<file path="config.mk">
export PLATFORM = ihp-sg13g2
export DESIGN_NAME = clock_mode_controller
export DESIGN_NICKNAME = d
export VERILOG_FILES = /design/src/rtl/clock_mode_controller.sv
export SDC_FILE = /design/constraint.sdc
export NUM_CORES = 1
export LEC_CHECK = 0
export BUFFER_PORTS_ARGS = -buffer_cell sg13g2_buf_2
export CAP_MARGIN = 10
export CORE_MARGIN = 22
export CORE_UTILIZATION = 35
export DETAILED_ROUTE_END_ITERATION = 8
export PLACE_DENSITY = 0.58
export SLEW_MARGIN = 10
export SYNTH_ARGS = -nofsm -noshare
export SYNTH_HDL_FRONTEND = slang
export SYNTH_SLANG_ARGS = --single-unit
export TNS_END_PERCENT = 5
</file>
<file path="constraint.sdc">
create_clock -name clk_i -period 1.43 [get_ports clk_i]
set_input_delay 0.2145 -clock clk_i [delete_from_list [all_inputs] [get_ports clk_i]]
set_output_delay 0.2145 -clock clk_i [all_outputs]
set_load 0.02 [all_outputs]
</file>
<file path="src/rtl/clock_mode_controller.sv">
// clock_mode_controller
//
// Purpose:
//   Control FSM for the digital clock. Decodes debounced user buttons into
//   the RUN / SET_TIME / SET_ALARM modes, issues single-cycle increment
//   strobes (with press-and-hold auto-repeat) to the time and alarm
//   registers, and owns the alarm enable plus the beep/snooze sequencer.
//
// Parameters:
//   SNOOZE_MIN    minutes spent in SNOOZE before the alarm re-sounds (1..15)
//   BEEP_MAX_MIN  minutes of unattended BEEP before auto-silence (1..15)
//
// Configuration macro:
//   ALARM_CHIRP_EN  when defined, alarm_beep_o toggles on every tick_fast_i
//                   while beeping (8 Hz chirp); otherwise it is a steady 1.
//
// Ports:
//   clk_i              system clock
//   reset_i            synchronous active-low reset (0 = reset)
//   mode_cycle_i       rising edge advances RUN -> SET_TIME -> SET_ALARM -> RUN
//   set_fast_i         selects the fast auto-repeat rate
//   set_hours_i        increment hours of the selected register
//   set_minutes_i      increment minutes of the selected register
//   snooze_i           rising edge snoozes a sounding alarm
//   alarm_reset_i      rising edge silences the alarm or toggles the enable
//   tick_slow_i        1-cycle slow repeat pulse (2 Hz)
//   tick_fast_i        1-cycle fast repeat pulse (16 Hz)
//   tick_min_i         1-cycle pulse on every minute rollover
//   time_hours_i       current hours, 0..23
//   time_minutes_i     current minutes, 0..59
//   alarm_hours_i      alarm hours, 0..23
//   alarm_minutes_i    alarm minutes, 0..59
//   time_inc_hr_o      strobe: time hours +1
//   time_inc_min_o     strobe: time minutes +1
//   alarm_inc_hr_o     strobe: alarm hours +1
//   alarm_inc_min_o    strobe: alarm minutes +1
//   time_hold_o        SET_TIME with a set button held; datapath holds seconds
//   set_alarm_o        high while in SET_ALARM
//   alarm_en_o         alarm armed
//   alarm_beep_o       alarm sounding
module clock_mode_controller #(
  parameter int unsigned SNOOZE_MIN   = 9,
  parameter int unsigned BEEP_MAX_MIN = 5
) (
  input  logic       clk_i,
  input  logic       reset_i,
  input  logic       mode_cycle_i,
  input  logic       set_fast_i,
  input  logic       set_hours_i,
  input  logic       set_minutes_i,
  input  logic       snooze_i,
  input  logic       alarm_reset_i,
  input  logic       tick_slow_i,
  input  logic       tick_fast_i,
  input  logic       tick_min_i,
  input  logic [4:0] time_hours_i,
  input  logic [5:0] time_minutes_i,
  input  logic [4:0] alarm_hours_i,
  input  logic [5:0] alarm_minutes_i,
  output logic       time_inc_hr_o,
  output logic       time_inc_min_o,
  output logic       alarm_inc_hr_o,
  output logic       alarm_inc_min_o,
  output logic       time_hold_o,
  output logic       set_alarm_o,
  output logic       alarm_en_o,
  output logic       alarm_beep_o
);

  typedef enum logic [1:0] {
    MODE_RUN       = 2'd0,
    MODE_SET_TIME  = 2'd1,
    MODE_SET_ALARM = 2'd2
  } modeE;

  typedef enum logic [1:0] {
    ALARM_IDLE   = 2'd0,
    ALARM_BEEP   = 2'd1,
    ALARM_SNOOZE = 2'd2
  } alarmE;

  localparam logic [3:0] SnoozeLoad = 4'(SNOOZE_MIN);
  localparam logic [3:0] BeepLimit  = 4'(BEEP_MAX_MIN);

  modeE       mode_q, mode_d;
  alarmE      alarmState_q, alarmState_d;
  logic       modeCyclePrev_q, setHoursPrev_q, setMinutesPrev_q;
  logic       snoozePrev_q, alarmResetPrev_q, prevMatch_q;
  logic       hrArmed_q, hrArmed_d, minArmed_q, minArmed_d;
  logic [3:0] beepCnt_q, beepCnt_d, snzCnt_q, snzCnt_d;
  logic       alarmEn_q, alarmEn_d, beep_q, beep_d;
  logic       timeIncHr_q, timeIncHr_d, timeIncMin_q, timeIncMin_d;
  logic       alarmIncHr_q, alarmIncHr_d, alarmIncMin_q, alarmIncMin_d;
  logic       timeHold_q, timeHold_d, setAlarm_q, setAlarm_d;

  logic modeRise, hoursRise, minutesRise, snoozeRise, alarmResetRise;
  logic repeatTick, inSetMode, hrStrobe, minStrobe, match, trigger;

  assign modeRise       = mode_cycle_i & ~modeCyclePrev_q;
  assign hoursRise      = set_hours_i & ~setHoursPrev_q;
  assign minutesRise    = set_minutes_i & ~setMinutesPrev_q;
  assign snoozeRise     = snooze_i & ~snoozePrev_q;
  assign alarmResetRise = alarm_reset_i & ~alarmResetPrev_q;

  assign match      = (time_hours_i == alarm_hours_i) && (time_minutes_i == alarm_minutes_i);
  assign repeatTick = set_fast_i ? tick_fast_i : tick_slow_i;
  assign inSetMode  = (mode_q != MODE_RUN);

  // A held button only repeats once its own rise was seen in the current
  // mode (armed flag), so a button carried across a mode change stays inert.
  // Hours take priority: minutes are muted while set_hours_i is held.
  assign hrStrobe  = inSetMode & ~modeRise &
                     (hoursRise | (set_hours_i & hrArmed_q & repeatTick));
  assign minStrobe = inSetMode & ~modeRise & ~set_hours_i &
                     (minutesRise | (set_minutes_i & minArmed_q & repeatTick));

  // An alarm_reset rise in IDLE is reserved for toggling the enable, so it
  // blocks a same-cycle trigger; this keeps the enable stable mid-alarm.
  assign trigger = match & ~prevMatch_q & alarmEn_q & (mode_q == MODE_RUN) &
                   (alarmState_q == ALARM_IDLE) & ~alarmResetRise;

  // Mode sequencing and auto-repeat arming.
  always_comb begin
    mode_d     = mode_q;
    hrArmed_d  = inSetMode & ~modeRise & set_hours_i & (hoursRise | hrArmed_q);
    minArmed_d = inSetMode & ~modeRise & set_minutes_i & (minutesRise | minArmed_q);
    if (modeRise) begin
      case (mode_q)
        MODE_RUN:      mode_d = MODE_SET_TIME;
        MODE_SET_TIME: mode_d = MODE_SET_ALARM;
        default:       mode_d = MODE_RUN;
      endcase
    end
  end

  // Alarm sequencer. alarm_reset has priority over snooze in every state.
  always_comb begin
    alarmState_d = alarmState_q;
    beepCnt_d    = beepCnt_q;
    snzCnt_d     = snzCnt_q;
    alarmEn_d    = alarmEn_q;
    case (alarmState_q)
      ALARM_IDLE: begin
        if (alarmResetRise) begin
          alarmEn_d = ~alarmEn_q;
        end else if (trigger) begin
          alarmState_d = ALARM_BEEP;
          beepCnt_d    = 4'd0;
        end
      end
      ALARM_BEEP: begin
        if (alarmResetRise) begin
          alarmState_d = ALARM_IDLE;
        end else if (snoozeRise) begin
          alarmState_d = ALARM_SNOOZE;
          snzCnt_d     = SnoozeLoad;
        end else if (tick_min_i) begin
          if (beepCnt_q + 4'd1 == BeepLimit) begin
            alarmState_d = ALARM_IDLE;
            beepCnt_d    = 4'd0;
          end else begin
            beepCnt_d = beepCnt_q + 4'd1;
          end
        end
      end
      ALARM_SNOOZE: begin
        if (alarmResetRise) begin
          alarmState_d = ALARM_IDLE;
        end else if (tick_min_i) begin
          if (snzCnt_q <= 4'd1) begin
            alarmState_d = ALARM_BEEP;
            beepCnt_d    = 4'd0;
            snzCnt_d     = 4'd0;
          end else begin
            snzCnt_d = snzCnt_q - 4'd1;
          end
        end
      end
      default: alarmState_d = ALARM_IDLE;
    endcase
  end

  // Next values of the registered outputs.
  always_comb begin
    timeIncHr_d   = hrStrobe & (mode_q == MODE_SET_TIME);
    timeIncMin_d  = minStrobe & (mode_q == MODE_SET_TIME);
    alarmIncHr_d  = hrStrobe & (mode_q == MODE_SET_ALARM);
    alarmIncMin_d = minStrobe & (mode_q == MODE_SET_ALARM);
    timeHold_d    = (mode_q == MODE_SET_TIME) & (set_hours_i | set_minutes_i);
    setAlarm_d    = (mode_d == MODE_SET_ALARM);
`ifdef ALARM_CHIRP_EN
    // Chirp starts high on every BEEP entry, then flips on each fast tick.
    if (alarmState_d != ALARM_BEEP) begin
      beep_d = 1'b0;
    end else if (alarmState_q != ALARM_BEEP) begin
      beep_d = 1'b1;
    end else if (tick_fast_i) begin
      beep_d = ~beep_q;
    end else begin
      beep_d = beep_q;
    end
`else
    beep_d = (alarmState_d == ALARM_BEEP);
`endif
  end

  // All state and outputs update together on the clock edge.
  always_ff @(posedge clk_i) begin
    if (!reset_i) begin
      mode_q           <= MODE_RUN;
      alarmState_q     <= ALARM_IDLE;
      modeCyclePrev_q  <= 1'b0;
      setHoursPrev_q   <= 1'b0;
      setMinutesPrev_q <= 1'b0;
      snoozePrev_q     <= 1'b0;
      alarmResetPrev_q <= 1'b0;
      prevMatch_q      <= 1'b0;
      hrArmed_q        <= 1'b0;
      minArmed_q       <= 1'b0;
      beepCnt_q        <= 4'd0;
      snzCnt_q         <= 4'd0;
      alarmEn_q        <= 1'b0;
      beep_q           <= 1'b0;
      timeIncHr_q      <= 1'b0;
      timeIncMin_q     <= 1'b0;
      alarmIncHr_q     <= 1'b0;
      alarmIncMin_q    <= 1'b0;
      timeHold_q       <= 1'b0;
      setAlarm_q       <= 1'b0;
    end else begin
      mode_q           <= mode_d;
      alarmState_q     <= alarmState_d;
      modeCyclePrev_q  <= mode_cycle_i;
      setHoursPrev_q   <= set_hours_i;
      setMinutesPrev_q <= set_minutes_i;
      snoozePrev_q     <= snooze_i;
      alarmResetPrev_q <= alarm_reset_i;
      prevMatch_q      <= match;
      hrArmed_q        <= hrArmed_d;
      minArmed_q       <= minArmed_d;
      beepCnt_q        <= beepCnt_d;
      snzCnt_q         <= snzCnt_d;
      alarmEn_q        <= alarmEn_d;
      beep_q           <= beep_d;
      timeIncHr_q      <= timeIncHr_d;
      timeIncMin_q     <= timeIncMin_d;
      alarmIncHr_q     <= alarmIncHr_d;
      alarmIncMin_q    <= alarmIncMin_d;
      timeHold_q       <= timeHold_d;
      setAlarm_q       <= setAlarm_d;
    end
  end

  assign time_inc_hr_o   = timeIncHr_q;
  assign time_inc_min_o  = timeIncMin_q;
  assign alarm_inc_hr_o  = alarmIncHr_q;
  assign alarm_inc_min_o = alarmIncMin_q;
  assign time_hold_o     = timeHold_q;
  assign set_alarm_o     = setAlarm_q;
  assign alarm_en_o      = alarmEn_q;
  assign alarm_beep_o    = beep_q;

endmodule
</file>
==> reports/qor.yml, run 1 <==
yosysSeqAreaShare_pct: 51.1
avgSynthCellArea_sq_um: 16.5
gp_congestion: 0.505
grt_pass1_vias: 1263
area_growth_pct: 24.9
wl_per_cell_microns: 21.3
slew_headroom_pct: 88.3
clock_tree.root_cell: "buf_4"
seqPwrFrac_pct: 71.8
grt_antenna_before_repair: 0
yosysUniqueCellTypes: 28
grt_max_degree: 9
clk_pin_slew_ps: 50
irDropWorstVdd_mv: 3.67
leakagePower_nw: 250
cp_max_fo: 4
grt_setup_unrepaired: "false"
grt-ovfl-total: 0
synth_area_leaders: "dfrbpq_1 (51%), xor2_1 (6.7%), a21oi_1 (4.6%)"
drv_slew: 0
end_kind: "flip-flop"
swShare_pct: 15.7
yosys-top-cells-count: "dfrbpq_1 (27), a21oi_1 (13), nand2_1 (13), nor2_1 (13), xor2_1 (12)"
io_pins: 41
die-area_sq_um: 16900
cts_max_path_buffers: 2
cts_tree: "built"
dp_hpwl_mm: 4.01
fp.dieH_microns: 130
grt_pass1_wl_mm: 7.85
pwr-share-clk_pct: 20.4
drc: 0
synth_top_area_cell: "dfrbpq_1"
crit_arrival_ps: 1300
setup_violations: 0
cts_resized: 0
vias: 1215
yosysMostFrequentCell: "dfrbpq_1"
largest_registers: "beepCnt_q x4, snzCnt_q x4, mode_q x2"
p_per_area_nw_per_um2: 449
p_switching_mw: 0.228
max_slew.worst_pin.slew_ps: 293
skew_ps: 8.16
comb_power_share_pct: 7.8
place_area_sq_um: 3150
ys_ff_latch: 27
p_int_mw: 1.22
cap_violations: 0
taps: 0
drt_first_pass_iters: 4
drt-initial-drc-count: 39
fillers: 453
ant_nets: 0
worstPathRequired_ps: 1510
drive_above_1_share_pct: 21.6
crit_path_start_kind: "flip-flop"
worstSkewPairLatency_ps: 200
fmax_mhz: 821
nets: 265
htreeDepth: 2
tns_ps: 0
cts-hold-fix-buffers: 0
synthFlopType: "dfrbpq_1"
worstSetupPathType: "reg -> reg"
via_per_inst: 5.26
core_area_sq_um: 7110
route.final.wire_length_mm: 4.92
hold_violations: 0
fin_crit_ps: 1220
setup_ws_ps: 212
status: "complete, no violations"
clock_sinks: 27
fin_area_sq_um: 3230
grt_use_total_pct: 4.20
drv_fanout: 0
netlist_area_sq_um: 2590
diodes: 0
power_mw: 1.45
synthCells: 157
fin_crit_sh_pct: 85.2
cts_setup_buffers: 0
start_util_pct: 36.4
row_count: 22
yosysWarnings: 1
hold_path_class: "in -> reg"
port_buffers: 40
netlist.area_leader.share_pct: 51.1
cts_buffers: 5
pre_cts_ws_ps: 144
dieWidth_microns: 130
logic make-up after synthesis:
group                  Yosys count  share of synthesized area, %
AO/OA/AOI/OAI                   27                          10.1
XOR/XNOR                        12                          6.73
buffers and inverters           11                          2.45
flip-flops                      27                          51.1
multiplexers                     1                         0.701
other                            1                         0.281
AND/OR/NAND/NOR                 78                          28.6
routing by layer:
layer   wire, microns  up-vias  track usage (%)
Metal1              -      679                -
Metal2           2780      522             10.9
Metal3           2070       14             6.48
Metal4             60        0                0
Metal5              0        -                0
power groups by stage:
stage / combinational, mW / sequential [mW] / clock, mW
final: 0.114 / 1.04 / 0.296
after global routing: 0.128 / 1.04 / 0.334
after CTS: 0.114 / 1.04 / 0.308
after detailed placement: 0.114 / 1.06 / 0
after global placement: 0.113 / 1.06 / 0
after floorplan: 0.0609 / 1.06 / 0
critical path, stage by stage, from the launching register on:
cell and delay (ps):
dfrbpq_1 200, nor2_1 130, and4_1 190, nand4_1 160, a221oi_1 180, buf_1 150, a221oi_1 80
metrics by stage:
step / util [%] / hold slack [ps] / instances
2_1_floorplan: - / 246 / 183
3_3_place_gp: 44.4 / 256 / 225
3_5_place_dp: 44.4 / 259 / 225
4_1_cts: 45.5 / 160 / 231
5_1_grt: 45.5 / 147 / 231
6_report: 45.5 / 168 / 231
cells in the final DEF (no fill, tap or decap), drive strengths merged:
cell type	Yosys	final
a21o	1	1
a21oi	13	13
a221oi	2	2
a22oi	1	1
and2	5	5
and3	2	2
and4	2	2
buf	2	49
dfrbpq	27	27
inv	9	10
mux2	1	1
nand2	13	13
nand2b	6	6
nand3	3	3
nand3b	1	1
nand4	5	5
nor2	14	14
nor2b	9	9
nor3	8	8
nor4	2	2
o21ai	10	10
or2	5	5
or3	1	1
or4	2	2
tiehi	1	27
xor2	12	12
final timing paths:
kind                            cells after the start              end  slack, ps            from
worst max register to register                      6     beepCnt_q[2]        210       mode_q[1]
worst max-delay path                                6     beepCnt_q[2]        210       mode_q[1]
worst min-delay path                                2  modeCyclePrev_q        170    mode_cycle_i
worst min register to register                      1        hrArmed_q        270  setHoursPrev_q
area by class of cell:
| cell class | count | area (sq um) | area share (%) |
|---|---|---|---|
| inverters | 9 | 49.0 | 1.52 |
| flip-flops and latches | 27 | 1320 | 40.9 |
| clock buffers | 5 | 72.6 | 2.25 |
| tie cells | 27 | 196 | 6.06 |
| clock inverters | 1 | 5.44 | 0.168 |
| multi-input cells | 118 | 1190 | 36.9 |
| repair buffers | 44 | 392 | 12.1 |
No activity file was read; power rests on OpenSTA's default activity.
==> run 2: changes to the inputs <==
Settings changed: MAX_ROUTING_LAYER set to Metal4, RECOVER_POWER set to 25.
==> run 2 against run 1 <==
Combinational power barely moved. Die area did not move. Hold slack about the same. Worst setup slack got worse by 27 ps. Sequential cell count stayed put. Clock skew fell by 2.9 ps. Via count rose by 0.66%. Maximum frequency decreased by 2.1%. Critical path type unchanged. Critical endpoint unchanged.
==> reports/qor.yml, run 2 (synthesized netlist as in run 1, its figures left out) <==
cp_cell_sequence: "nor2_1 > and4_1 > nand4_1 > a221oi_1 > buf_1 > a221oi_1"
worstPathRequired_ps: 1510
clk_pin_slew_ps: 50
via_per_inst: 5.29
fillers: 454
die-area_sq_um: 16900
nets: 265
dp_hpwl_mm: 4.01
drt-initial-drc-count: 59
ant_nets: 0
grt_use_total_pct: 5.84
grt_pass1_wl_mm: 7.86
crit_path_top_delay_cell: "dfrbpq_1"
grt-ovfl-total: 0
leakagePower_nw: 251
dp.cells: 225
end_kind: "flip-flop"
grt_antenna_before_repair: 0
cts_max_path_buffers: 2
use_metal2_pct: 10.8
fin_crit_sh_pct: 87.0
swShare_pct: 15.5
dieWidth_microns: 130
p_int_mw: 1.22
grt_max_degree: 9
wl_per_cell_microns: 21.4
core_area_sq_um: 7110
hold_path_class: "in -> reg"
start_util_pct: 36.4
setup_ws_ps: 186
comb_power_share_pct: 7.8
fp.dieH_microns: 130
p_switching_mw: 0.225
crit_path_start_kind: "flip-flop"
area_growth_pct: 24.4
crit_arrival_ps: 1320
route.final.wire_length_mm: 4.95
grt_most_used_layer: "Metal2"
io_pins: 41
drt_first_pass_iters: 4
port_buffers: 40
fmax_mhz: 804
clock_sinks: 27
irDropWorstVdd_mv: 3.65
whs_ps: 168
drv_slew: 0
htreeDepth: 2
hold_violations: 0
clock_tree.root_cell: "buf_4"
row_count: 22
p_per_area_nw_per_um2: 450
cts_setup_buffers: 0
use_metal4_pct: 0
pwr-share-clk_pct: 20.3
final_cell_mix: "buf_2 (39), dfrbpq_1 (27), tiehi (27)"
max_slew.worst_pin.slew_ps: 313
cts_tree: "built"
diodes: 0
setup_violations: 0
drv_fanout: 0
grt_setup_unrepaired: "false"
worstSetupPathType: "reg -> reg"
cts_buffers: 5
cp_max_fo: 4
grt_util_metal3_pct: 6.48
path_buf_inv: 1
mostFrequentLayoutCell: "buf_2"
cpMostUsedCell: "a221oi_1"
largest_registers: "beepCnt_q x4, snzCnt_q x4, mode_q x2"
drc: 0
status: "complete, no violations"
cap_violations: 0
taps: 0
worstSkewPairLatency_ps: 200
fin_cells: 231
vias: 1223
drive_above_1_share_pct: 20.8
slew_headroom_pct: 87.5
crit_family: "simple AND/OR/NAND/NOR gates"
seqPwrFrac_pct: 72.0
critPathMaxStageDelay_ps: 200
cts-hold-fix-buffers: 0
cts_resized: 0
pre_cts_ws_ps: 144
skew_ps: 5.21
fin_crit_ps: 1240
tns_ps: 0
gp_congestion: 0.623
grt_pass1_vias: 1272
final_core_util_pct: 45.3
[run 2: cell types whose count changed in the layout (fill, tap and decap cells not counted)]
cell / delta
buf_2: -1
buf_1: +1
nor4_2: -1
nor4_1: +1
[run 2: path summary, 6_finish.rpt]
check | start | end | slack [ps] | cells past startpoint
max | mode_q[1] | beepCnt_q[2] | 190 | 6
min | alarm_reset_i | alarmResetPrev_q | 170 | 2
max reg2reg | mode_q[1] | beepCnt_q[2] | 190 | 6
min reg2reg | setHoursPrev_q | hrArmed_q | 270 | 1
[run 2: area by class of cell]
type / instances / area, sq um / area share, %
clock buffer: 5 / 72.6 / 2.25
multi-input combinational: 118 / 1180 / 36.8
timing repair buffer: 44 / 390 / 12.1
tie: 27 / 196 / 6.09
inverter: 9 / 49.0 / 1.52
clock inverter: 1 / 5.44 / 0.169
sequential: 27 / 1320 / 41.1
[run 2: power by group through the flow]
stage | logic (mW) | registers, mW | clock network [mW]
2_1_floorplan | 0.0609 | 1.06 | 0
3_3_place_gp | 0.113 | 1.06 | 0
3_5_place_dp | 0.114 | 1.06 | 0
4_1_cts | 0.114 | 1.04 | 0.308
5_1_grt | 0.126 | 1.04 | 0.334
6_report | 0.112 | 1.04 | 0.294
[run 2: worst reg2reg max path: stages (launching register included)]
cell      delay [ps]
dfrbpq_1         200
nor2_1           140
and4_1           200
nand4_1          160
a221oi_1         180
buf_1            150
a221oi_1          90
[run 2: per-layer routing]
| metal | up-vias | wire [microns] |
|---|---|---|
| Metal5 | - | 0 |
| Metal4 | 0 | 103 |
| Metal1 | 679 | - |
| Metal2 | 525 | 2760 |
| Metal3 | 19 | 2080 |
[run 2: metrics by stage]
stage          area, sq um  total power [mW]
2_1_floorplan         2780              1.12
3_3_place_gp          3150              1.17
3_5_place_dp          3150              1.17
4_1_cts               3230              1.46
5_1_grt               3220              1.50
6_report              3220              1.45
==> run 3: changes to the inputs <==
==> constraint.sdc (replaced) <==
create_clock -name clk_i -period 1.43 [get_ports clk_i]
set_input_delay 0.286 -clock clk_i [delete_from_list [all_inputs] [get_ports clk_i]]
set_output_delay 0.286 -clock clk_i [all_outputs]
set_load 0.02 [all_outputs]
==> run 3 against run 2 <==
Cell count is 0.43% higher. Sequential power hardly changed. Critical path depth stayed put. Combinational power hardly changed. Global-route usage is 0.24 points lower. Worst setup slack better by 27 ps. Largest cell class unchanged.
==> reports/qor.yml, run 3 (synthesized netlist as in run 1, its figures left out) <==
p_per_area_nw_per_um2: 446
worstSetupPathType: "reg -> reg"
grt_max_degree: 9
start_util_pct: 36.4
io_pins: 41
grt_pass1_wl_mm: 7.67
tns_ps: 0
cts_setup_buffers: 0
dp_hpwl_mm: 3.98
row_count: 22
skew_ps: 4.96
diodes: 0
crit_path_top_delay_cell: "dfrbpq_1"
final_core_util_pct: 45.4
power_mw: 1.44
dieWidth_microns: 130
clock_sinks: 27
nets: 266
worstPathRequired_ps: 1500
slew_headroom_pct: 87.2
wl_per_cell_microns: 21.0
core_area_sq_um: 7110
fin_crit_sh_pct: 85.2
drv_slew: 0
status: "complete, no violations"
grt_antenna_before_repair: 0
path_buf_inv: 1
dp.cells: 226
fmax_mhz: 821
clk_pin_slew_ps: 50
taps: 0
drt_first_pass_iters: 4
fp.dieH_microns: 130
cts_max_path_buffers: 2
ant_nets: 0
max_slew.worst_pin.slew_ps: 320
worstSkewPairLatency_ps: 190
setup_violations: 0
hold_path_class: "in -> reg"
final_cell_mix: "buf_2 (39), dfrbpq_1 (27), tiehi (27)"
via_per_inst: 5.06
irDropWorstVdd_mv: 2.45
grt_use_total_pct: 5.60
crit_family: "simple AND/OR/NAND/NOR gates"
cpMostUsedCell: "a221oi_1"
grt_pass1_vias: 1235
cp_cell_sequence: "nor2_1 > and4_1 > nand4_1 > a221oi_1 > buf_1 > a221oi_1"
place_area_sq_um: 3160
grt_setup_unrepaired: "false"
mostFrequentLayoutCell: "buf_2"
htreeDepth: 2
die-area_sq_um: 16900
clock_tree.root_cell: "buf_4"
hold_violations: 0
crit_arrival_ps: 1290
cts_buffers: 5
drt-initial-drc-count: 39
gp_congestion: 0.625
route.final.wire_length_mm: 4.86
drc: 0
leakagePower_nw: 251
grt-ovfl-total: 0
cts_tree: "built"
largest_registers: "beepCnt_q x4, snzCnt_q x4, mode_q x2"
cp_max_fo: 4
fillers: 449
fin_crit_ps: 1220
area_growth_pct: 24.7
port_buffers: 40
drive_above_1_share_pct: 20.7
drv_fanout: 0
cts-hold-fix-buffers: 0
critPathMaxStageDelay_ps: 200
fin_cells: 232
cap_violations: 0
crit_path_start_kind: "flip-flop"
end_kind: "flip-flop"
vias: 1174
cts_resized: 0
fin_area_sq_um: 3230
## run 3: cell types whose count changed in the layout (fill, tap and decap cells not counted), sizes merged
cell	before	now
buf	49	50
## run 3: metrics by stage
stage               hold WS (ps)  setup WS [ps]
finish                       250            212
global route                 234           84.3
CTS                          243            194
detailed placement           256           62.4
global placement             257           59.9
floorplan                    246            252
## run 3: power breakdown
group / switching, mW / internal, mW
Sequential: 0.00554 / 1.04
Combinational: 0.0583 / 0.0551
Clock: 0.152 / 0.131
## run 3: path summary, 6_finish.rpt
| kind | from | end | slack (ps) | depth (start not counted) |
|---|---|---|---|---|
| setup / recovery | mode_q[1] | beepCnt_q[2] | 210 | 6 |
| hold / removal | snooze_i | snoozePrev_q | 250 | 2 |
| setup reg to reg | mode_q[1] | beepCnt_q[2] | 210 | 6 |
| hold reg to reg | setHoursPrev_q | hrArmed_q | 270 | 1 |
## run 3: worst reg2reg max path, stage delays in order, from the launching register on
cell,delay [ps]
dfrbpq_1,200
nor2_1,140
and4_1,190
nand4_1,160
a221oi_1,180
buf_1,150
a221oi_1,80
## run 3: per-layer routing
| metal | track usage [%] | wire [microns] |
|---|---|---|
| Metal2 | 10.0 | 2780 |
| Metal3 | 6.48 | 2070 |
| Metal4 | 0 | 15 |
| Metal5 | - | 0 |
## run 3: area by class of cell
cell class	instances	area (sq um)	area share, %
multi-input combinational	118	1180	36.7
inverter	9	49.0	1.52
clock inverter	1	5.44	0.169
sequential	27	1320	41.0
tie	27	196	6.07
clock buffer	5	72.6	2.25
timing repair buffer	45	397	12.3
